The PDK used here is IHP SG13G2 with a modified .lib file: the timing, capacitance and power values were changed, while the .lef, .gds and wire RC files are unchanged. All results below are for the modified .lib, and differ from what the original PDK gives.

**config.mk**
```make
export PLATFORM = ihp-sg13g2
export DESIGN_NAME = pipe_depth_ctrl_flat
export DESIGN_NICKNAME = d
export VERILOG_FILES = /design/src/rtl/pipe_depth_ctrl_if.sv /design/src/rtl/pipe_depth_ctrl.sv /design/src/flat_wrapper.sv
export SDC_FILE = /design/constraint.sdc
export NUM_CORES = 1
export LEC_CHECK = 0
export BUFFER_PORTS_ARGS = -buffer_cell sg13g2_buf_2
export CAP_MARGIN = 20
export CORE_UTILIZATION = 46
export DETAILED_ROUTE_END_ITERATION = 8
export GPL_TIMING_DRIVEN = 0
export LIB_FILES = /design/modified/sg13g2_stdcell_typ_1p20V_25C.lib
export PLACE_DENSITY = 0.72
export SLEW_MARGIN = 40
export SYNTH_ARGS = -nofsm -noshare
export SYNTH_HDL_FRONTEND = slang
export SYNTH_SLANG_ARGS = --single-unit
```
**constraint.sdc**
```tcl
create_clock -name CLK -period 1 [get_ports CLK]
set_clock_uncertainty 0.05 [all_clocks]
set_input_delay 0.2 -clock CLK [delete_from_list [all_inputs] [get_ports CLK]]
set_output_delay 0.2 -clock CLK [all_outputs]
set_load 0.05 [all_outputs]
```
**src/rtl/pipe_depth_ctrl_if.sv**
```systemverilog
// Config/status bundle between the register block,
// the depth sequencer and the pipe start FSM.
interface pipe_depth_ctrl_if;
  logic       CFG_WR;
  logic [8:0] CFG_DEPTH;
  logic       FORCE_RESTART;
  logic       CLR_ERR;
  logic       PIPE_RE;
  logic [8:0] PDEPTH;
  logic       RESTART;
  logic       CFG_ACK;
  logic       CFG_NAK;
  logic       BUSY;
  logic       READY;
  logic       DEPTH_ERR;
  logic       TIMEOUT_ERR;
  logic [7:0] RESTART_CNT;

  modport master (
    output CFG_WR, CFG_DEPTH, FORCE_RESTART,
    output CLR_ERR, PIPE_RE,
    input  PDEPTH, RESTART, CFG_ACK, CFG_NAK,
    input  BUSY, READY, DEPTH_ERR, TIMEOUT_ERR,
    input  RESTART_CNT
  );

  modport slave (
    input  CFG_WR, CFG_DEPTH, FORCE_RESTART,
    input  CLR_ERR, PIPE_RE,
    output PDEPTH, RESTART, CFG_ACK, CFG_NAK,
    output BUSY, READY, DEPTH_ERR, TIMEOUT_ERR,
    output RESTART_CNT
  );
endinterface

```
**src/rtl/pipe_depth_ctrl.sv**
```systemverilog
// Pipeline depth sequencer: accepts depth writes,
// pulses RESTART and tracks pipe RE back to running.
module pipe_depth_ctrl #(
  parameter logic [8:0] DEFAULT_DEPTH = 9'd100,
  parameter logic [8:0] MIN_DEPTH     = 9'd4,
  parameter logic [8:0] MAX_DEPTH     = 9'd500,
  parameter logic [9:0] TIMEOUT       = 10'd1000
) (
  input  logic               CLK,
  input  logic               RST,
  pipe_depth_ctrl_if.slave   bus
);

  typedef enum logic [1:0] {
    ST_IDLE,
    ST_RESTART,
    ST_WAIT_DROP,
    ST_WAIT_RUN
  } state_t;

  state_t     r_state, w_state;
  logic [8:0] r_pdepth, w_pdepth;
  logic       r_restart, w_restart;
  logic       r_ack, w_ack;
  logic       r_nak, w_nak;
  logic       r_ready, w_ready;
  logic       r_derr, w_derr;
  logic       r_terr, w_terr;
  logic [7:0] r_cnt, w_cnt;
  logic [9:0] r_timer, w_timer;
  logic       r_pend, w_pend;
  logic       w_in_rng;
  logic       w_tmo;

  assign w_in_rng = (bus.CFG_DEPTH >= MIN_DEPTH) &&
                    (bus.CFG_DEPTH <= MAX_DEPTH);
  assign w_tmo    = (r_timer >= TIMEOUT - 10'd1);

  always_comb begin
    w_state   = r_state;
    w_pdepth  = r_pdepth;
    w_restart = 1'b0;
    w_ack     = 1'b0;
    w_nak     = 1'b0;
    w_ready   = r_ready;
    w_derr    = r_derr & ~bus.CLR_ERR;
    w_terr    = r_terr & ~bus.CLR_ERR;
    w_cnt     = r_cnt;
    w_timer   = r_timer;
    w_pend    = r_pend;
    if (r_state != ST_IDLE && bus.CFG_WR)
      w_nak = 1'b1;
    unique case (r_state)
      ST_IDLE: begin
        if (bus.CFG_WR && w_in_rng) begin
          w_pdepth = bus.CFG_DEPTH;
          w_ack    = 1'b1;
          w_ready  = 1'b0;
          w_state  = ST_RESTART;
        end else if (bus.CFG_WR) begin
          w_nak  = 1'b1;
          w_derr = 1'b1;
          if (bus.FORCE_RESTART) begin
            w_ready = 1'b0;
            w_state = ST_RESTART;
          end
        end else if (bus.FORCE_RESTART) begin
          w_ready = 1'b0;
          w_state = ST_RESTART;
        end else if (r_ready && !bus.PIPE_RE) begin
          w_ready = 1'b0;
          w_timer = '0;
          w_state = ST_WAIT_RUN;
        end
      end
      ST_RESTART: begin
        w_restart = 1'b1;
        w_timer   = '0;
        w_pend    = 1'b1;
        w_state   = ST_WAIT_DROP;
      end
      ST_WAIT_DROP: begin
        w_timer = (r_timer == 10'h3FF) ? r_timer
                                       : r_timer + 10'd1;
        if (!bus.PIPE_RE) begin
          w_state = ST_WAIT_RUN;
        end else if (w_tmo) begin
          w_terr  = 1'b1;
          w_ready = 1'b0;
          w_pend  = 1'b0;
          w_state = ST_IDLE;
        end
      end
      ST_WAIT_RUN: begin
        w_timer = (r_timer == 10'h3FF) ? r_timer
                                       : r_timer + 10'd1;
        if (bus.PIPE_RE) begin
          w_ready = 1'b1;
          w_pend  = 1'b0;
          // post-reset and RE-loss recoveries are not restarts
          if (r_pend && r_cnt != 8'hFF)
            w_cnt = r_cnt + 8'd1;
          w_state = ST_IDLE;
        end else if (w_tmo) begin
          w_terr  = 1'b1;
          w_ready = 1'b0;
          w_pend  = 1'b0;
          w_state = ST_IDLE;
        end
      end
      default: w_state = ST_IDLE;
    endcase
  end

  always_ff @(posedge CLK or posedge RST) begin
    if (RST) begin
      r_state   <= ST_WAIT_RUN;
      r_pdepth  <= DEFAULT_DEPTH;
      r_restart <= 1'b0;
      r_ack     <= 1'b0;
      r_nak     <= 1'b0;
      r_ready   <= 1'b0;
      r_derr    <= 1'b0;
      r_terr    <= 1'b0;
      r_cnt     <= '0;
      r_timer   <= '0;
      r_pend    <= 1'b0;
    end else begin
      r_state   <= w_state;
      r_pdepth  <= w_pdepth;
      r_restart <= w_restart;
      r_ack     <= w_ack;
      r_nak     <= w_nak;
      r_ready   <= w_ready;
      r_derr    <= w_derr;
      r_terr    <= w_terr;
      r_cnt     <= w_cnt;
      r_timer   <= w_timer;
      r_pend    <= w_pend;
    end
  end

  assign bus.PDEPTH      = r_pdepth;
  assign bus.RESTART     = r_restart;
  assign bus.CFG_ACK     = r_ack;
  assign bus.CFG_NAK     = r_nak;
  assign bus.BUSY        = (r_state != ST_IDLE);
  assign bus.READY       = r_ready;
  assign bus.DEPTH_ERR   = r_derr;
  assign bus.TIMEOUT_ERR = r_terr;
  assign bus.RESTART_CNT = r_cnt;

endmodule

```
**src/flat_wrapper.sv**
```systemverilog
// flat-port wrapper written by rule: the top's interface ports become plain ports
module pipe_depth_ctrl_flat 
#(
  parameter logic [8:0] DEFAULT_DEPTH = 9'd100,
  parameter logic [8:0] MIN_DEPTH     = 9'd4,
  parameter logic [8:0] MAX_DEPTH     = 9'd500,
  parameter logic [9:0] TIMEOUT       = 10'd1000
)
  (CLK, RST, bus_CFG_WR, bus_CFG_DEPTH, bus_FORCE_RESTART, bus_CLR_ERR, bus_PIPE_RE, bus_PDEPTH, bus_RESTART, bus_CFG_ACK, bus_CFG_NAK, bus_BUSY, bus_READY, bus_DEPTH_ERR, bus_TIMEOUT_ERR, bus_RESTART_CNT);
  pipe_depth_ctrl_if bus_i ();
  input  logic CLK;
  input  logic RST;
  input wire logic [$bits(bus_i.CFG_WR)-1:0] bus_CFG_WR;
  input wire logic [$bits(bus_i.CFG_DEPTH)-1:0] bus_CFG_DEPTH;
  input wire logic [$bits(bus_i.FORCE_RESTART)-1:0] bus_FORCE_RESTART;
  input wire logic [$bits(bus_i.CLR_ERR)-1:0] bus_CLR_ERR;
  input wire logic [$bits(bus_i.PIPE_RE)-1:0] bus_PIPE_RE;
  output wire logic [$bits(bus_i.PDEPTH)-1:0] bus_PDEPTH;
  output wire logic [$bits(bus_i.RESTART)-1:0] bus_RESTART;
  output wire logic [$bits(bus_i.CFG_ACK)-1:0] bus_CFG_ACK;
  output wire logic [$bits(bus_i.CFG_NAK)-1:0] bus_CFG_NAK;
  output wire logic [$bits(bus_i.BUSY)-1:0] bus_BUSY;
  output wire logic [$bits(bus_i.READY)-1:0] bus_READY;
  output wire logic [$bits(bus_i.DEPTH_ERR)-1:0] bus_DEPTH_ERR;
  output wire logic [$bits(bus_i.TIMEOUT_ERR)-1:0] bus_TIMEOUT_ERR;
  output wire logic [$bits(bus_i.RESTART_CNT)-1:0] bus_RESTART_CNT;
  assign bus_i.CFG_WR = bus_CFG_WR;
  assign bus_i.CFG_DEPTH = bus_CFG_DEPTH;
  assign bus_i.FORCE_RESTART = bus_FORCE_RESTART;
  assign bus_i.CLR_ERR = bus_CLR_ERR;
  assign bus_i.PIPE_RE = bus_PIPE_RE;
  assign bus_PDEPTH = bus_i.PDEPTH;
  assign bus_RESTART = bus_i.RESTART;
  assign bus_CFG_ACK = bus_i.CFG_ACK;
  assign bus_CFG_NAK = bus_i.CFG_NAK;
  assign bus_BUSY = bus_i.BUSY;
  assign bus_READY = bus_i.READY;
  assign bus_DEPTH_ERR = bus_i.DEPTH_ERR;
  assign bus_TIMEOUT_ERR = bus_i.TIMEOUT_ERR;
  assign bus_RESTART_CNT = bus_i.RESTART_CNT;
  pipe_depth_ctrl #(.DEFAULT_DEPTH(DEFAULT_DEPTH), .MIN_DEPTH(MIN_DEPTH), .MAX_DEPTH(MAX_DEPTH), .TIMEOUT(TIMEOUT)) u_core (.CLK(CLK), .RST(RST), .bus(bus_i));
endmodule
```
**ihp-sg13g2_excerpts/config.mk**
```make
# From ihp-sg13g2/config.mk (excerpt)
# A value set with ?= is a default, which the design's own settings replace.
export DONT_USE_CELLS += \
sg13g2_lgcp_1 \
sg13g2_sighold \
sg13g2_slgcp_1 \
sg13g2_dfrbp_2
export MIN_ROUTING_LAYER    ?= Metal2
export MAX_ROUTING_LAYER    ?= Metal5
```
**ihp-sg13g2_excerpts/tech.lef**
```lef
# From ihp-sg13g2/lef/sg13g2_tech.lef (excerpt)
LAYER Metal2
  TYPE ROUTING ;
  DIRECTION VERTICAL ;
  PITCH 0.48 ;
  WIDTH 0.20 ;
END Metal2
LAYER Metal3
  TYPE ROUTING ;
  DIRECTION HORIZONTAL ;
  PITCH 0.42 ;
  WIDTH 0.20 ;
END Metal3
LAYER Metal4
  TYPE ROUTING ;
  DIRECTION VERTICAL ;
  PITCH 0.48 ;
  WIDTH 0.20 ;
END Metal4
LAYER Metal5
  TYPE ROUTING ;
  DIRECTION HORIZONTAL ;
  PITCH 0.42 ;
  WIDTH 0.20 ;
END Metal5
# From ihp-sg13g2/lef/sg13g2_stdcell.lef (excerpt)
SITE CoreSite
  CLASS CORE ;
  SIZE 0.48 BY 3.78 ;
END CoreSite
```
**ihp-sg13g2_excerpts/setRC.tcl**
```tcl
# From ihp-sg13g2/setRC.tcl (excerpt)
# kohm/um and pF/um, for estimates until the routed wires are extracted.
set_layer_rc -layer Metal2 -resistance 2.53519E-03 -capacitance 1.69121E-04
set_layer_rc -layer Metal3 -resistance 1.54329E-03 -capacitance 1.82832E-04
set_layer_rc -layer Metal4 -resistance 6.31424E-04 -capacitance 1.66454E-04
set_layer_rc -layer Metal5 -resistance 6.84051E-04 -capacitance 8.57431E-05
set_wire_rc -signal -resistance 2.07259E-03 -capacitance 1.73072E-04
set_wire_rc -clock -resistance 2.48603E-03 -capacitance 1.44812E-04
```
**ihp-sg13g2_excerpts/modified/cells.lib**
```liberty
/* modified .lib (not the original values) */
/* Excerpt of the modified library that the flow read. It holds, for a selection of cell families,
   the type with the most total area after synthesis of run 1. It also covers part of the worst
   setup path after synthesis of run 1. Delay tables are given for some arcs of that path, cut to
   the rows and columns near its slews and loads. Of an arc's conditions, only those that set its
   delay on the path are kept. The other tables are samples, cut to their first index points. Other
   cells, attributes and tables are omitted. */
/* /design/modified/sg13g2_stdcell_typ_1p20V_25C.lib (modified) */
library (sg13g2_stdcell_typ_1p20V_25C) {
  delay_model : table_lookup;
  capacitive_load_unit (1,pf);
  leakage_power_unit : "1pW";
  time_unit : "1ns";
  voltage_unit : "1V";
  input_threshold_pct_fall : 50;
  input_threshold_pct_rise : 50;
  nom_voltage : 1.2;
  output_threshold_pct_fall : 50;
  output_threshold_pct_rise : 50;
  slew_lower_threshold_pct_fall : 20;
  slew_lower_threshold_pct_rise : 20;
  slew_upper_threshold_pct_fall : 80;
  slew_upper_threshold_pct_rise : 80;
  power_lut_template (POWER_7x7ds1) {
    variable_1 : input_transition_time;
    variable_2 : total_output_net_capacitance;
  }
  lu_table_template (TIMING_DELAY_7x7ds1) {
    variable_1 : input_net_transition;
    variable_2 : total_output_net_capacitance;
  }
  power_lut_template (passive_POWER_7x1ds1) {
    variable_1 : input_transition_time;
  }
  cell (sg13g2_a21oi_1) {
    area : 9.072;
    cell_leakage_power : 76.6996;
    pin (Y) {
      direction : "output";
      function : "!((A1*A2)+B1)";
      max_capacitance : 0.3;
      internal_power () {
        related_pin : "B1";
        rise_power (POWER_7x7ds1) {
          index_1 ("0.0186, 0.0966, 0.174");
          index_2 ("0.001, 0.0234");
          values ( \
            "0.0039686, 0.00476042", \
            "0.00386341, 0.00432002", \
            "0.00413593, 0.00418455" \
          );
        }
      }
    }
    pin (A1) {
      direction : "input";
      capacitance : 0.00397837;
      rise_capacitance : 0.00394141;
      fall_capacitance : 0.00401533;
    }
    pin (A2) {
      direction : "input";
      capacitance : 0.00402533;
      rise_capacitance : 0.00408648;
      fall_capacitance : 0.00396417;
    }
    pin (B1) {
      direction : "input";
      capacitance : 0.00379934;
      rise_capacitance : 0.00389242;
      fall_capacitance : 0.00370628;
    }
  }
  cell (sg13g2_a21oi_2) {
    area : 14.5152;
    pin (Y) {
      direction : "output";
      function : "!((A1*A2)+B1)";
      max_capacitance : 0.6;
      timing () {
        related_pin : "B1";
        timing_sense : negative_unate;
        timing_type : combinational;
        when : "(A1 * !A2)";
        cell_fall (TIMING_DELAY_7x7ds1) {
          index_1 ("0.0966, 0.174");
          index_2 ("0.001, 0.0468, 0.078");
          values ( \
            "0.0374893, 0.113989, 0.149737", \
            "0.0473042, 0.146663, 0.188696" \
          );
        }
      }
    }
    pin (A1) {
      direction : "input";
      capacitance : 0.00767321;
      rise_capacitance : 0.00760071;
      fall_capacitance : 0.00774571;
    }
    pin (A2) {
      direction : "input";
      capacitance : 0.00802597;
      rise_capacitance : 0.0081462;
      fall_capacitance : 0.00790574;
    }
    pin (B1) {
      direction : "input";
      capacitance : 0.00744495;
      rise_capacitance : 0.00763178;
      fall_capacitance : 0.0072581;
    }
  }
  cell (sg13g2_and2_1) {
    area : 9.072;
    cell_leakage_power : 97.7031;
    pin (X) {
      direction : "output";
      function : "(A*B)";
      max_capacitance : 0.3;
      timing () {
        related_pin : "A";
        timing_sense : positive_unate;
        timing_type : combinational;
        cell_rise (TIMING_DELAY_7x7ds1) {
          index_1 ("0.0186, 0.0966");
          index_2 ("0.001, 0.0234, 0.039");
          values ( \
            "0.0470712, 0.0959082, 0.126937", \
            "0.0699259, 0.119454, 0.150429" \
          );
        }
      }
    }
    pin (A) {
      direction : "input";
      capacitance : 0.00305107;
      rise_capacitance : 0.00305324;
      fall_capacitance : 0.00304889;
    }
    pin (B) {
      direction : "input";
      capacitance : 0.00304334;
      rise_capacitance : 0.0031074;
      fall_capacitance : 0.00297929;
    }
  }
  cell (sg13g2_buf_4) {
    area : 14.5152;
    pin (X) {
      direction : "output";
      function : "A";
      max_capacitance : 1.2;
      timing () {
        related_pin : "A";
        timing_sense : positive_unate;
        timing_type : combinational;
        cell_rise (TIMING_DELAY_7x7ds1) {
          index_1 ("0.0186, 0.0966");
          index_2 ("0.001, 0.0936, 0.156");
          values ( \
            "0.0644851, 0.13329, 0.17335", \
            "0.102431, 0.172312, 0.212164" \
          );
        }
      }
    }
    pin (A) {
      direction : "input";
      capacitance : 0.0049979;
      rise_capacitance : 0.00520992;
      fall_capacitance : 0.0047859;
    }
  }
  cell (sg13g2_buf_8) {
    area : 23.5872;
    cell_leakage_power : 533.371;
    pin (X) {
      direction : "output";
      function : "A";
      max_capacitance : 2.4;
    }
    pin (A) {
      direction : "input";
      capacitance : 0.0115638;
      rise_capacitance : 0.0117569;
      fall_capacitance : 0.0113707;
    }
  }
  cell (sg13g2_dfrbpq_1) {
    area : 48.9888;
    cell_leakage_power : 296.099;
    pin (Q) {
      direction : "output";
      function : "IQ";
      max_capacitance : 0.3;
      timing () {
        related_pin : "CLK";
        timing_sense : non_unate;
        timing_type : rising_edge;
        cell_rise (TIMING_DELAY_7x7ds1) {
          index_1 ("0.0186, 0.0966");
          index_2 ("0.001, 0.0234, 0.039");
          values ( \
            "0.12505, 0.177245, 0.211898", \
            "0.155106, 0.207762, 0.242507" \
          );
        }
      }
    }
    pin (CLK) {
      direction : "input";
      capacitance : 0.00276968;
      rise_capacitance : 0.00296935;
      fall_capacitance : 0.00253673;
      internal_power () {
        rise_power (passive_POWER_7x1ds1) {
          index_1 ("0.0186, 0.0966");
          values ( \
            "0.0163493, 0.0157775" \
          );
        }
      }
    }
    pin (D) {
      direction : "input";
      capacitance : 0.00141962;
      rise_capacitance : 0.00140953;
      fall_capacitance : 0.00142972;
    }
    pin (RESET_B) {
      direction : "input";
      capacitance : 0.00508666;
      rise_capacitance : 0.00509659;
      fall_capacitance : 0.00507838;
    }
    ff (IQ,IQN) {
      clear : "RESET_B'";
      clocked_on : "CLK";
      next_state : "D";
    }
  }
  cell (sg13g2_inv_1) {
    area : 5.4432;
    cell_leakage_power : 28.3514;
    pin (Y) {
      direction : "output";
      function : "!(A)";
      max_capacitance : 0.3;
      timing () {
        related_pin : "A";
        timing_sense : negative_unate;
        timing_type : combinational;
        cell_rise (TIMING_DELAY_7x7ds1) {
          index_1 ("0.0186, 0.0966, 0.174");
          index_2 ("0.001, 0.0234, 0.039");
          values ( \
            "0.0148066, 0.0611258, 0.0922586", \
            "0.02868, 0.0917129, 0.124086", \
            "0.0356107, 0.115942, 0.152091" \
          );
        }
      }
    }
    pin (A) {
      direction : "input";
      capacitance : 0.00283878;
      rise_capacitance : 0.00289001;
      fall_capacitance : 0.00278755;
    }
  }
  cell (sg13g2_mux2_1) {
    area : 18.144;
    cell_leakage_power : 142.877;
    pin (X) {
      direction : "output";
      function : "(!S*A0)+(S*A1)";
      max_capacitance : 0.3;
      timing () {
        related_pin : "S";
        timing_sense : negative_unate;
        timing_type : combinational;
        when : "(A0 * !A1)";
        cell_fall (TIMING_DELAY_7x7ds1) {
          index_1 ("0.0186, 0.0966");
          index_2 ("0.001, 0.0234");
          values ( \
            "0.101183, 0.149419", \
            "0.125554, 0.173738" \
          );
        }
      }
      internal_power () {
        related_pin : "S";
        rise_power (POWER_7x7ds1) {
          index_1 ("0.0186, 0.0966");
          index_2 ("0.001, 0.0234");
          values ( \
            "0.0104383, 0.010876", \
            "0.0103332, 0.0107487" \
          );
        }
      }
    }
    pin (A0) {
      direction : "input";
      capacitance : 0.00417083;
      rise_capacitance : 0.00423451;
      fall_capacitance : 0.00410712;
    }
    pin (A1) {
      direction : "input";
      capacitance : 0.00432692;
      rise_capacitance : 0.00439035;
      fall_capacitance : 0.00426348;
    }
    pin (S) {
      direction : "input";
      capacitance : 0.00757546;
      rise_capacitance : 0.00764488;
      fall_capacitance : 0.00750604;
    }
  }
  cell (sg13g2_nand2_1) {
    area : 7.2576;
    cell_leakage_power : 45.4975;
    pin (Y) {
      direction : "output";
      function : "!(A*B)";
      max_capacitance : 0.3;
    }
    pin (A) {
      direction : "input";
      capacitance : 0.0034054;
      rise_capacitance : 0.00345462;
      fall_capacitance : 0.00335618;
    }
    pin (B) {
      direction : "input";
      capacitance : 0.00351418;
      rise_capacitance : 0.00365332;
      fall_capacitance : 0.00337504;
    }
  }
  cell (sg13g2_nand3_1) {
    area : 9.072;
    pin (Y) {
      direction : "output";
      function : "!(A*B*C)";
      max_capacitance : 0.3;
      timing () {
        related_pin : "C";
        timing_sense : negative_unate;
        timing_type : combinational;
        cell_rise (TIMING_DELAY_7x7ds1) {
          index_1 ("0.0186, 0.0966");
          index_2 ("0.001, 0.0234");
          values ( \
            "0.0376639, 0.115073", \
            "0.0741043, 0.16751" \
          );
        }
      }
    }
    pin (A) {
      direction : "input";
      capacitance : 0.00339813;
      rise_capacitance : 0.00344057;
      fall_capacitance : 0.00335568;
    }
    pin (B) {
      direction : "input";
      capacitance : 0.0035512;
      rise_capacitance : 0.00367559;
      fall_capacitance : 0.0034268;
    }
    pin (C) {
      direction : "input";
      capacitance : 0.00351542;
      rise_capacitance : 0.00365829;
      fall_capacitance : 0.00337255;
    }
  }
  cell (sg13g2_nor3_1) {
    area : 9.072;
    cell_leakage_power : 56.0996;
    pin (Y) {
      direction : "output";
      function : "!(A+B+C)";
      max_capacitance : 0.3;
    }
    pin (A) {
      direction : "input";
      capacitance : 0.0036734;
      rise_capacitance : 0.00362356;
      fall_capacitance : 0.00372322;
    }
    pin (B) {
      direction : "input";
      capacitance : 0.00368716;
      rise_capacitance : 0.00367543;
      fall_capacitance : 0.00369889;
    }
    pin (C) {
      direction : "input";
      capacitance : 0.00353649;
      rise_capacitance : 0.00363094;
      fall_capacitance : 0.00344203;
    }
  }
  cell (sg13g2_nor4_2) {
    area : 21.7728;
    pin (Y) {
      direction : "output";
      function : "!(A+B+C+D)";
      max_capacitance : 0.6;
      timing () {
        related_pin : "D";
        timing_sense : negative_unate;
        timing_type : combinational;
        cell_rise (TIMING_DELAY_7x7ds1) {
          index_1 ("0.0186, 0.0966");
          index_2 ("0.001, 0.0468");
          values ( \
            "0.056662, 0.309322", \
            "0.0787489, 0.332633" \
          );
        }
      }
    }
    pin (A) {
      direction : "input";
      capacitance : 0.00702583;
      rise_capacitance : 0.00694467;
      fall_capacitance : 0.00710699;
    }
    pin (B) {
      direction : "input";
      capacitance : 0.00697494;
      rise_capacitance : 0.00695377;
      fall_capacitance : 0.00699609;
    }
    pin (C) {
      direction : "input";
      capacitance : 0.00691991;
      rise_capacitance : 0.00695418;
      fall_capacitance : 0.00688564;
    }
    pin (D) {
      direction : "input";
      capacitance : 0.00675144;
      rise_capacitance : 0.00697679;
      fall_capacitance : 0.0065261;
    }
  }
  cell (sg13g2_o21ai_1) {
    area : 9.072;
    cell_leakage_power : 110.177;
    pin (Y) {
      direction : "output";
      function : "!((A1+A2)*B1)";
      max_capacitance : 0.3;
      timing () {
        related_pin : "A1";
        timing_sense : negative_unate;
        timing_type : combinational;
        cell_rise (TIMING_DELAY_7x7ds1) {
          index_1 ("0.0186, 0.0966");
          index_2 ("0.001, 0.0234");
          values ( \
            "0.0541416, 0.181138", \
            "0.0772321, 0.207386" \
          );
        }
      }
    }
    pin (A1) {
      direction : "input";
      capacitance : 0.00438302;
      rise_capacitance : 0.00450343;
      fall_capacitance : 0.0042626;
    }
    pin (A2) {
      direction : "input";
      capacitance : 0.00434278;
      rise_capacitance : 0.0045858;
      fall_capacitance : 0.00409976;
    }
    pin (B1) {
      direction : "input";
      capacitance : 0.00417252;
      rise_capacitance : 0.00428951;
      fall_capacitance : 0.00405553;
    }
  }
  cell (sg13g2_or3_1) {
    area : 12.7008;
    cell_leakage_power : 101.196;
    pin (X) {
      direction : "output";
      function : "(A+B+C)";
      max_capacitance : 0.3;
    }
    pin (A) {
      direction : "input";
      capacitance : 0.00277583;
      rise_capacitance : 0.00278715;
      fall_capacitance : 0.00276452;
    }
    pin (B) {
      direction : "input";
      capacitance : 0.00270456;
      rise_capacitance : 0.00274389;
      fall_capacitance : 0.00266524;
    }
    pin (C) {
      direction : "input";
      capacitance : 0.0025713;
      rise_capacitance : 0.00267435;
      fall_capacitance : 0.00246825;
    }
  }
  cell (sg13g2_or4_1) {
    area : 14.5152;
    pin (X) {
      direction : "output";
      function : "(A+B+C+D)";
      max_capacitance : 0.3;
      timing () {
        related_pin : "A";
        timing_sense : positive_unate;
        timing_type : combinational;
        cell_fall (TIMING_DELAY_7x7ds1) {
          index_1 ("0.0186, 0.0966");
          index_2 ("0.001, 0.0234, 0.039");
          values ( \
            "0.188188, 0.276025, 0.317499", \
            "0.214635, 0.302451, 0.34465" \
          );
        }
      }
    }
    pin (A) {
      direction : "input";
      capacitance : 0.002769;
      rise_capacitance : 0.00278309;
      fall_capacitance : 0.00275491;
    }
    pin (B) {
      direction : "input";
      capacitance : 0.00267195;
      rise_capacitance : 0.00270951;
      fall_capacitance : 0.0026344;
    }
    pin (C) {
      direction : "input";
      capacitance : 0.0026369;
      rise_capacitance : 0.00269145;
      fall_capacitance : 0.00258236;
    }
    pin (D) {
      direction : "input";
      capacitance : 0.00254905;
      rise_capacitance : 0.00266063;
      fall_capacitance : 0.00243747;
    }
  }
  cell (sg13g2_xnor2_1) {
    area : 14.5152;
    cell_leakage_power : 185.029;
    pin (Y) {
      direction : "output";
      function : "!(A^B)";
      max_capacitance : 0.3;
      timing () {
        related_pin : "A";
        timing_sense : non_unate;
        timing_type : combinational;
        cell_rise (TIMING_DELAY_7x7ds1) {
          index_1 ("0.0186, 0.0966, 0.174");
          index_2 ("0.001, 0.0234, 0.039");
          values ( \
            "0.041885, 0.14354, 0.212787", \
            "0.0630921, 0.168309, 0.237837", \
            "0.0762663, 0.189703, 0.259831" \
          );
        }
      }
    }
    pin (A) {
      direction : "input";
      capacitance : 0.00680237;
      rise_capacitance : 0.00684253;
      fall_capacitance : 0.00676221;
    }
    pin (B) {
      direction : "input";
      capacitance : 0.00615686;
      rise_capacitance : 0.00618263;
      fall_capacitance : 0.00613108;
    }
  }
}
```
(results with the modified .lib)
# [The excerpt's cells in the synthesized netlist of run 1]
[synth_cells_by_type] lib_cell="dfrbpq_1" n=36 total_area_um2=1763.6
[synth_cells_by_type] lib_cell="mux2_1" n=9 total_area_um2=163.3
[synth_cells_by_type] lib_cell="a21oi_1" n=13 total_area_um2=117.9
[synth_cells_by_type] lib_cell="nor3_1" n=12 total_area_um2=108.9
[synth_cells_by_type] lib_cell="inv_1" n=17 total_area_um2=92.5
[synth_cells_by_type] lib_cell="and2_1" n=8 total_area_um2=72.6
[synth_cells_by_type] lib_cell="o21ai_1" n=8 total_area_um2=72.6
[synth_cells_by_type] lib_cell="nand2_1" n=8 total_area_um2=58.1
[synth_cells_by_type] lib_cell="nand3_1" n=6 total_area_um2=54.4
[synth_cells_by_type] lib_cell="a21oi_2" n=2 total_area_um2=29.0
[synth_cells_by_type] lib_cell="xnor2_1" n=2 total_area_um2=29.0
[synth_cells_by_type] lib_cell="or3_1" n=2 total_area_um2=25.4
[synth_cells_by_type] lib_cell="buf_8" n=1 total_area_um2=23.6
[synth_cells_by_type] lib_cell="nor4_2" n=1 total_area_um2=21.8
[synth_cells_by_type] lib_cell="buf_4" n=1 total_area_um2=14.5
[synth_cells_by_type] lib_cell="or4_1" n=1 total_area_um2=14.5
[synth_cells_by_type] lib_cell="other types (13)" n=47 total_area_um2=477.1
[synth_cells_by_type] lib_cell="total" n=174 total_area_um2=3138.8

# [Worst setup path after synthesis of run 1, arc by arc]
# No wires, ideal clock.
[synth_launch] path_type="input to register" input_arrival_ns=0.2000
[synth_arcs] lib_cell="or4_1" pins="A to X" edge_in_out="fall to fall" in_slew_ns=0.0000 fanout=1 load_pF=0.0065 cell_delay_ns=0.2036 t_out_ns=0.4036
[synth_arcs] lib_cell="nor4_2" pins="D to Y" edge_in_out="fall to rise" in_slew_ns=0.0538 fanout=2 load_pF=0.0115 cell_delay_ns=0.1247 t_out_ns=0.5283
[synth_arcs] lib_cell="a21oi_2" pins="B1 to Y" edge_in_out="rise to fall" in_slew_ns=0.1449 fanout=3 load_pF=0.0116 cell_delay_ns=0.0646 t_out_ns=0.5929
[synth_arcs] lib_cell="nand3_1" pins="C to Y" edge_in_out="fall to rise" in_slew_ns=0.0637 fanout=1 load_pF=0.0052 cell_delay_ns=0.0750 t_out_ns=0.6679
[synth_arcs] lib_cell="buf_4" pins="A to X" edge_in_out="rise to rise" in_slew_ns=0.0591 fanout=10 load_pF=0.0717 cell_delay_ns=0.1372 t_out_ns=0.8051
[synth_arcs] lib_cell="mux2_1" pins="S to X" edge_in_out="rise to fall" in_slew_ns=0.0790 fanout=1 load_pF=0.0014 cell_delay_ns=0.1210 t_out_ns=0.9261
[synth_path_end] arrival_ns=0.9261 required_ns=0.8543 path_slack_ns=-0.0717

(results with the modified .lib)
==> results.sh, run 1 <==
export IMPL_comb_power_share_pct=31.6
export IMPL_post_synth_cell_area_avg_sq_um=18.0
export IMPL_clk_latency_ns=0.22
export IMPL_vias_per_cell=5.76
export IMPL_clk_path_buf_depth=2
export IMPL_peakVddDrop_mv=12.8
export IMPL_io_pins=39
export IMPL_slew_viol_final=0
export IMPL_tightest_slew_ns=0.245
export IMPL_port_buffers=38
export IMPL_internal_power_w=0.00546
export IMPL_status="complete, no violations"
export IMPL_synth_area_sq_um=3140
export IMPL_dr_total_vias=1474
export IMPL_worst_setup_path_end_kind="flop"
export IMPL_critPathKind="flop to flop"
export IMPL_globalplace_congestion=0.449
export IMPL_area_growth_pct=31.6
export IMPL_finalHoldViolations=0
export IMPL_synth_compound_area_share_pct=8.96
export IMPL_crit_path_max_fanout=8
export IMPL_cp_common_cell="buf_16"
export IMPL_cp_arrival_ns=1.05
export IMPL_grt_overflow_total=0
export IMPL_critPathLaunchType="flop"
export IMPL_dp_hpwl_um=4050
export IMPL_crit_start="u_core.r_state[1]"
export IMPL_cts_made_buffers=9
export IMPL_synth_cells=174
export IMPL_die_x_um=118
export IMPL_hold_path_class="input port to flop"
export IMPL_period_share_pct=97.5
export IMPL_wl_per_cell_um=22.6
export IMPL_reg2reg_to="u_core.bus.PDEPTH[1]"
export IMPL_synth_seq_cells=36
export IMPL_cts_tree="done"
export IMPL_hold_ws_ns=0.0978
export IMPL_muxShareOfSynthArea_pct=5.20
export IMPL_grt_use_total_pct=6.05
export IMPL_start_util_pct=48.2
export IMPL_fmax_mhz=1030
export IMPL_totalWireLength_um=5780
export IMPL_critPathCapture="u_core.bus.PDEPTH[1]"
export IMPL_row_count=21
export IMPL_clockRootBuffer="buf_4"
export IMPL_synth_distinct_cells=29
export IMPL_hold_path_depth=2
export IMPL_cp_slowest_cell="dfrbpq_2"
export IMPL_antenna_found_initial=0
export IMPL_htreeDepth=3
export IMPL_dp_slack_ns=-0.418
export IMPL_fillerInstances=328
export IMPL_power_leakage_nw=106
export IMPL_timing_rr_start="u_core.r_state[1]"
export IMPL_cts_sinks=36
export IMPL_setup_viol=0
export IMPL_cts_hold_buf=0
export IMPL_max_stage_delay_ns=0.16
export IMPL_die_h_um=118
export IMPL_synth_comb_area_leader="simple AND/OR/NAND/NOR gates"
export IMPL_power_frac_seq_pct=56.4
export IMPL_ff2ff_setup_slack_ns=0.02
export IMPL_n_antenna_cell=0
export IMPL_drtIter0Drc=126
export IMPL_n_tap_cell=0
export IMPL_clock_power_share_pct=12.0
export IMPL_switching_share_pct=24.2
export IMPL_rsz0062_at_grt="yes"
export IMPL_design_die_area_sq_um=13800
export IMPL_synthesis_nets=189
export IMPL_cap_violations=0
export IMPL_cts_clk_slew_worst_paths_ns=0.04
export IMPL_power_density_nw_per_um2=1740
export IMPL_cp_cell_sequence="buf_8 > buf_16 > and2_2 > buf_2 > nand3_1 > buf_4 > buf_16 > mux2_1"
export IMPL_drcViolationCount=0
export IMPL_nets=269
export IMPL_fin_setup_tns_ns=0
export IMPL_min_period_ns=0.975
export IMPL_drive_gt1_share_pct=31.6
export IMPL_grt_pass1_vias=1416
export IMPL_drv_fanout=0
export IMPL_grt_max_degree=9
export IMPL_core_sq_um=6520
export IMPL_yosys_warnings=1
export IMPL_cp_required_ns=1.07
export IMPL_synth_yosys_seq_area_share_pct=56.2
export IMPL_power_switching_w=0.00174
export IMPL_drt_pre_antenna_iters=4
export IMPL_synthXorXnorAreaFrac_pct=1.39
export IMPL_ff2ff_path_depth=8
export IMPL_hp_start="bus_CFG_DEPTH[0]"
export IMPL_ant_nets=0
export IMPL_max_slew_margin_pct=90.2
export IMPL_synth_simple_area_share_pct=24.1
export IMPL_fin_ws_ns=0.0249
export IMPL_grt_first_pass_wirelength_um=9130
cell families after synthesis:
logic type	Yosys count
buf+inv	19
flops	36
xor+xnor	3
mux	9
simple gates	79
compound gates	28
sequential cells by signal, indices dropped and copies added, names as in the netlist, 2 cells and up:
signal / count
u_core.bus.PDEPTH: 9
u_core.bus.RESTART_CNT: 8
u_core.r_state: 2
u_core.r_timer: 10
metrics by stage:
step	util, %	instance area, sq um	instances	total power (W)
after global routing	63.4	4130	256	0.00745
after floorplan	-	3140	174	0.00534
final	63.4	4130	256	0.00720
after detailed placement	54.6	3560	222	0.00592
after global placement	53.5	3490	212	0.00586
after CTS	60.9	3970	246	0.00699
cell usage in the layout, fill, tap and decap left out, types with 6 or more instances in the layout:
cell type  netlist  layout
buf_4            1      11
dfrbpq_1        36      31
inv_1           17      20
a21oi_1         13      13
nor3_1          12       7
mux2_1           9       9
nor2_1          13      11
nor2b_1          7       6
buf_1            0      23
nand3_1          6       6
buf_2            0      38
nand2_1          8       8
o21ai_1          8       8
nor3_2           1       6
and2_1           8       6
metal layers:
| layer | wire (um) | GRT usage (%) | vias up |
|---|---|---|---|
| Metal2 | 3380 | 17.2 | 658 |
| Metal5 | 0 | 0 | - |
| Metal4 | 86 | 0 | 0 |
| Metal3 | 2310 | 8.21 | 17 |
| Metal1 | - | - | 799 |
power by group through the flow:
stage	Clock, W	Combinational (W)	Sequential, W
after floorplan	0	0.000887	0.00445
after global placement	0	0.00178	0.00408
after detailed placement	0	0.00185	0.00406
after CTS	0.000868	0.00208	0.00405
after global routing	0.000945	0.00241	0.00410
final	0.000860	0.00227	0.00406
cell type report:
type                    count  area (sq um)  area share, %
clock inverters             4          21.8          0.527
inverters                  17          98.0           2.37
flip-flops and latches     36          1770           42.9
repair buffers             69           757           18.3
clock buffers               9           131           3.16
plain buffers               2          38.1          0.922
multi-input cells         119          1310           31.8
timing repair:
action / in CTS / in global routing
endpoints found under the setup margin: 24 / 21
setup buffers: 12 / 10
resized for setup: 24 / 17
pin swaps: 4 / 5
how the worst min path moves through the flow:
stage,endpoint,slack [ns]
finish,u_core.bus.PDEPTH[0],0.1
global route,u_core.bus.PDEPTH[0],0.08
CTS,u_core.bus.CFG_NAK,0.1
detailed placement,u_core.bus.RESTART_CNT[3],0.19
global placement,u_core.bus.RESTART_CNT[3],0.18
floorplan,u_core.r_timer[9],0.18
cells in the mapped netlist (all sizes together):
cell | count | area share, %
nand4 | 4 | 1.4
a221oi | 1 | 0.46
or4 | 1 | 0.46
o21ai | 8 | 2.3
xor2 | 1 | 0.46
and4 | 3 | 1.4
nand3 | 6 | 1.7
dfrbpq | 36 | 56
xnor2 | 2 | 0.92
nor4 | 3 | 1.4
or3 | 2 | 0.81
inv | 17 | 2.9
a21oi | 15 | 4.7
and2 | 8 | 2.3
nand2b | 6 | 1.7
buf | 2 | 1.2
and3 | 3 | 1.2
nor2 | 13 | 3.0
nor2b | 7 | 2.0
mux2 | 9 | 5.2
nand3b | 2 | 0.81
nand2 | 8 | 1.8
a21o | 2 | 0.81
nor3 | 13 | 4.0
a22oi | 2 | 0.69
worst max-delay path: cells and delay by family (launching register included):
family | cells | cell delay [ns]
AND/OR/NAND/NOR | 2 | 0.19
flip-flops | 1 | 0.16
multiplexers | 1 | 0.09
buffers and inverters | 5 | 0.40
No activity file was read; power rests on OpenSTA's default activity.
==> inputs of run 2 (changes only) <==
PLACE_DENSITY = 0.69   (was 0.72)
clock period = 1.1 ns   (was 1 ns; I/O delays follow)
(results with the modified .lib)
==> run 2 against run 1 <==
  * Die area stayed put
  * Hold slack better by 0.012 ns
  * Sequential power shrank 9.6%
  * Cell area fell by 6.4%
  * Utilization decreased by 4.0 points
  * Routed wire length about the same
  * Via count is 2.5% lower
  * Worst setup slack worse by 0.0095 ns
  * Largest power group unchanged
  * Highest routed layer unchanged
==> results.sh, run 2 (synthesized netlist as in run 1, its figures left out) <==
export IMPL_status="complete, no violations"
export IMPL_cts_tree="done"
export IMPL_max_slew_margin_pct=91.3
export IMPL_drtIter0Drc=62
export IMPL_power_density_nw_per_um2=1610
export IMPL_regMostFlops="u_core.r_timer"
export IMPL_min_period_ns=1.08
export IMPL_port_buffers=38
export IMPL_start_util_pct=48.2
export IMPL_reg2reg_to="u_core.bus.RESTART_CNT[2]"
export IMPL_design_die_area_sq_um=13800
export IMPL_grt_pass1_vias=1468
export IMPL_io_pins=39
export IMPL_cts_hold_buf=0
export IMPL_finalHoldViolations=0
export IMPL_die_h_um=118
export IMPL_ff2ff_path_depth=5
export IMPL_slew_viol_final=0
export IMPL_cts_made_buffers=9
export IMPL_critPathKind="input port to flop"
export IMPL_die_x_um=118
export IMPL_n_tap_cell=0
export IMPL_clk_path_buf_depth=2
export IMPL_timing_rr_start="u_core.r_state[1]"
export IMPL_drcViolationCount=0
export IMPL_nets=253
export IMPL_drv_fanout=0
export IMPL_dr_total_vias=1437
export IMPL_power_leakage_nw=110
export IMPL_critPathLaunchType="input port"
export IMPL_grt_use_total_pct=6.10
export IMPL_largest_reg_flops=10
export IMPL_fmax_mhz=922
export IMPL_area_growth_pct=23.2
export IMPL_peakVddDrop_mv=9.14
export IMPL_ant_nets=0
export IMPL_cts_clk_slew_worst_paths_ns=0.04
export IMPL_period_share_pct=98.6
export IMPL_grt_max_degree=9
export IMPL_cp_arrival_ns=1.15
export IMPL_layout_common_cells="buf_2, dfrbpq_1, inv_1"
export IMPL_crit_start="bus_CFG_DEPTH[6]"
export IMPL_tightest_slew_ns=0.219
export IMPL_grt_overflow_total=0
export IMPL_core_sq_um=6520
export IMPL_stdcell_area_sq_um=3870
export IMPL_critPathCapture="u_core.bus.READY"
export IMPL_fin_setup_tns_ns=0
export IMPL_fillerInstances=351
export IMPL_wl_per_cell_um=24.1
export IMPL_hold_ws_ns=0.110
export IMPL_vias_per_cell=5.99
export IMPL_final_cell_count_no_fill=240
export IMPL_cts_sinks=36
export IMPL_rsz0062_at_grt="yes"
export IMPL_n_antenna_cell=0
export IMPL_ff2ff_setup_slack_ns=0.08
export IMPL_crit_path_max_fanout=2
export IMPL_hold_path_class="input port to flop"
export IMPL_grt_first_pass_wirelength_um=9190
export IMPL_worst_setup_path_end_kind="flop"
export IMPL_drt_pre_antenna_iters=4
export IMPL_row_count=21
export IMPL_totalWireLength_um=5780
export IMPL_htreeDepth=3
export IMPL_clockRootBuffer="buf_4"
export IMPL_cap_violations=0
export IMPL_antenna_found_initial=0
export IMPL_cp_required_ns=1.16
export IMPL_dp_cells=221
export IMPL_setup_viol=0
export IMPL_globalplace_congestion=0.449
export IMPL_drive_gt1_share_pct=26.3
export IMPL_place_area_sq_um=3550
export IMPL_dp_hpwl_um=4470
export IMPL_clk_latency_ns=0.22
-- run 2: changes by cell type in the layout (fill, tap and decap cells not counted), moves of 2 or more --
cell      before  now
nor3_2         6    1
dfrbpq_2       5    1
buf_1         23   11
nor3_1         7   12
buf_4         11   13
buf_2         38   35
dfrbpq_1      31   35
buf_16         3    1
-- run 2: worst max-delay path, stage by stage --
cell and delay, ns:
buf_16 0.05, or4_1 0.22, nor4_2 0.18, buf_1 0.10, buf_1 0.06, buf_1 0.06, a221oi_1 0.04, nand3b_1 0.15
nand3_1 0.06
-- run 2: worst min path at each step --
stage                                   start                        end  slack, ns  cells after the start
floorplan                   u_core.r_timer[9]          u_core.r_timer[9]       0.18                      2
global placement    u_core.bus.RESTART_CNT[3]  u_core.bus.RESTART_CNT[3]       0.18                      2
detailed placement       u_core.bus.PDEPTH[6]       u_core.bus.PDEPTH[6]       0.19                      1
CTS                                bus_CFG_WR         u_core.bus.CFG_NAK       0.11                      3
global route                 bus_CFG_DEPTH[8]       u_core.bus.PDEPTH[8]       0.09                      2
finish                       bus_CFG_DEPTH[8]       u_core.bus.PDEPTH[8]       0.11                      2
-- run 2: where the power goes --
group          total (W)  internal, W  switching, W
combinational    0.00179     0.000817      0.000969
clock           0.000779     0.000460      0.000319
sequential       0.00367      0.00345      0.000219
total            0.00624      0.00473       0.00151
-- run 2: what timing repair did --
| action | CTS | global route |
|---|---|---|
| endpoints found under the setup margin | 19 | 18 |
| setup buffers | 0 | 6 |
| pin swaps | 0 | 4 |
| resized for setup | 9 | 10 |
-- run 2: cell type report --
class                           instances  area (sq um)  share of cell area [%]
Sequential cell                        36          1770                    45.6
Multi-Input combinational cell        119          1260                    32.6
Timing Repair Buffer                   53           557                    14.4
Clock buffer                            9           131                    3.38
Inverter                               17          94.3                    2.44
Buffer                                  2          38.1                   0.985
Clock inverter                          4          21.8                   0.563
-- run 2: routing by layer --
metal / global-route usage (%) / wire length, um / vias to the layer above
Metal1: - / - / 767
Metal2: 17.3 / 3370 / 639
Metal3: 7.97 / 2210 / 31
Metal4: 0.448 / 201 / 0
Metal5: 0 / 0 / -
-- run 2: through the flow --
stage,setup WS [ns],utilization (%),power (W)
2_1_floorplan,0.00827,-,0.00485
3_3_place_gp,-0.126,53.5,0.00531
3_5_place_dp,-0.346,54.5,0.00539
4_1_cts,0.00416,57.3,0.00621
5_1_grt,-0.0449,59.4,0.00645
6_report,0.0154,59.4,0.00624
==> inputs of run 3 (changes only) <==
REMOVE_ABC_BUFFERS = 1   (was not set)
(results with the modified .lib)
==> run 3 against run 2 <==
  * Utilization down 1.5 points
  * Cell count down 0.42%
  * Sequential cell count is the same
  * Critical endpoint is now bus_BUSY
  * Sequential share of layout area increased by 1.1 points
==> results.sh, run 3 (synthesized netlist as in run 1, its figures left out) <==
export IMPL_status="complete, no violations"
export IMPL_use_metal4_pct=0.138
export IMPL_final_common_cell="buf_2"
export IMPL_comb_power_share_pct=28.0
export IMPL_start_util_pct=48.2
export IMPL_cp_required_ns=0.83
export IMPL_n_tap_cell=0
export IMPL_max_stage_delay_ns=0.16
export IMPL_antenna_found_initial=0
export IMPL_fin_util_pct=57.9
export IMPL_wl_metal3_um=2370
export IMPL_peakVddDrop_mv=11.8
export IMPL_grt_overflow_total=0
export IMPL_max_slew_margin_pct=91.6
export IMPL_switching_share_pct=24.3
export IMPL_drcViolationCount=0
export IMPL_hold_path_depth=2
export IMPL_hold_ws_ns=0.115
export IMPL_rsz0062_at_grt="yes"
export IMPL_dr_total_vias=1468
export IMPL_io_pins=39
export IMPL_area_growth_pct=20.1
export IMPL_metal2_usage_pct=16.9
export IMPL_stdcell_area_sq_um=3770
export IMPL_htreeDepth=3
export IMPL_slew_viol_final=0
export IMPL_n_antenna_cell=0
export IMPL_dp_cells=220
export IMPL_clockRootBuffer="buf_4"
export IMPL_hp_start="bus_CFG_DEPTH[1]"
export IMPL_totalWireLength_um=5690
export IMPL_drt_pre_antenna_iters=4
export IMPL_crit_start="u_core.r_state[0]"
export IMPL_row_count=21
export IMPL_layout_common_cells="buf_2, dfrbpq_1, inv_1"
export IMPL_cp_slowest_cell="dfrbpq_1"
export IMPL_design_die_area_sq_um=13800
export IMPL_drtIter0Drc=105
export IMPL_clk_path_buf_depth=2
export IMPL_ff2ff_path_depth=6
export IMPL_power_density_nw_per_um2=1640
export IMPL_power_frac_seq_pct=59.4
export IMPL_grt_use_total_pct=6.13
export IMPL_tightest_slew_ns=0.210
export IMPL_wl_per_cell_um=23.8
export IMPL_cp_arrival_ns=0.77
export IMPL_port_buffers=38
export IMPL_fin_ws_ns=0.0615
export IMPL_critPathLaunchType="flop"
export IMPL_critPathKind="flop to primary output"
export IMPL_power_switching_w=0.00150
export IMPL_vias_per_cell=6.14
export IMPL_largest_reg_flops=10
export IMPL_drv_fanout=0
export IMPL_ff2ff_setup_slack_ns=0.07
export IMPL_grt_max_degree=9
export IMPL_die_h_um=118
export IMPL_drive_gt1_share_pct=25.1
export IMPL_hold_path_class="input port to flop"
export IMPL_cts_tree="done"
export IMPL_use_metal3_pct=8.59
export IMPL_wl_metal4_um=227
export IMPL_ant_nets=0
export IMPL_die_x_um=118
export IMPL_period_share_pct=94.4
export IMPL_cap_violations=0
export IMPL_internal_power_w=0.00469
export IMPL_crit_path_max_fanout=8
export IMPL_grt_busiest_layer="Metal2"
export IMPL_dp_hpwl_um=4390
export IMPL_power_leakage_nw=112
export IMPL_cts_sinks=36
export IMPL_place_area_sq_um=3520
export IMPL_worst_setup_path_end_kind="primary output"
export IMPL_core_sq_um=6520
export IMPL_grt_pass1_vias=1449
export IMPL_nets=252
export IMPL_grt_first_pass_wirelength_um=9190
export IMPL_min_period_ns=1.04
export IMPL_dp_slack_ns=-0.335
export IMPL_finalHoldViolations=0
export IMPL_timing_rr_start="u_core.r_state[1]"
export IMPL_reg2reg_to="u_core.bus.RESTART_CNT[3]"
export IMPL_fmax_mhz=963
export IMPL_final_cell_count_no_fill=239
export IMPL_wl_metal2_um=3090
export IMPL_cp_cell_sequence="buf_2 > and2_1 > inv_1 > buf_4"
export IMPL_clk_latency_ns=0.21
export IMPL_cts_made_buffers=9
export IMPL_min_to="u_core.bus.PDEPTH[1]"
export IMPL_cts_clk_slew_worst_paths_ns=0.04
export IMPL_setup_viol=0
export IMPL_globalplace_congestion=0.473
export IMPL_cts_hold_buf=0
export IMPL_clock_power_share_pct=12.6
export IMPL_regMostFlops="u_core.r_timer"
-- run 3: per-layer routing --
layer / vias up / share of wire, %
Metal3: 43 / 42
Metal1: 763 / -
Metal4: 0 / 4.0
Metal5: - / 0
Metal2: 662 / 54
-- run 3: worst max-delay path by stage --
| stage | to | slack, ns | cells after the start |
|---|---|---|---|
| 2_1_floorplan | u_core.bus.PDEPTH[0] | -0.33 | 5 |
| 3_5_place_dp | u_core.bus.PDEPTH[2] | -0.34 | 7 |
| 3_3_place_gp | u_core.bus.PDEPTH[0] | -0.55 | 6 |
| 5_1_grt | u_core.bus.RESTART_CNT[3] | -0.01 | 6 |
| 4_1_cts | bus_BUSY | 0.002 | 4 |
| 6_report | bus_BUSY | 0.06 | 4 |
-- run 3: power by group through the flow --
stage               registers [W]  clock network, W  logic [W]
global route              0.00371          0.000859    0.00184
CTS                       0.00367          0.000798    0.00168
finish                    0.00367          0.000780    0.00173
floorplan                 0.00406                 0   0.000733
detailed placement        0.00370                 0    0.00162
global placement          0.00372                 0    0.00153
-- run 3: critical path, delay by kind of cell (launching register included) --
| family | cells | cell delay, ns |
|---|---|---|
| buffers and inverters | 3 | 0.30 |
| and+or+nand+nor | 1 | 0.10 |
| DFF | 1 | 0.16 |
-- run 3: what timing repair did --
action	4_1_cts	5_1_grt
setup endpoints to repair	23	21
setup buffers	4	2
resized for setup	7	7
pin swaps	2	2
-- run 3: layout make-up --
cell class | instances | area [sq um]
repair buffers | 54 | 501
multi-input cells | 119 | 1260
inverters | 17 | 92.5
flip-flops and latches | 36 | 1760
clock inverters | 4 | 21.8
clock buffers | 9 | 131
fillers | 353 | 2750
-- run 3: metrics by stage --
| stage | total power, W | setup TNS (ns) |
|---|---|---|
| floorplan | 0.00479 | -3.23 |
| global placement | 0.00525 | -5.43 |
| detailed placement | 0.00532 | -3.54 |
| CTS | 0.00615 | 0 |
| global route | 0.00641 | -0.0138 |
| finish | 0.00619 | 0 |
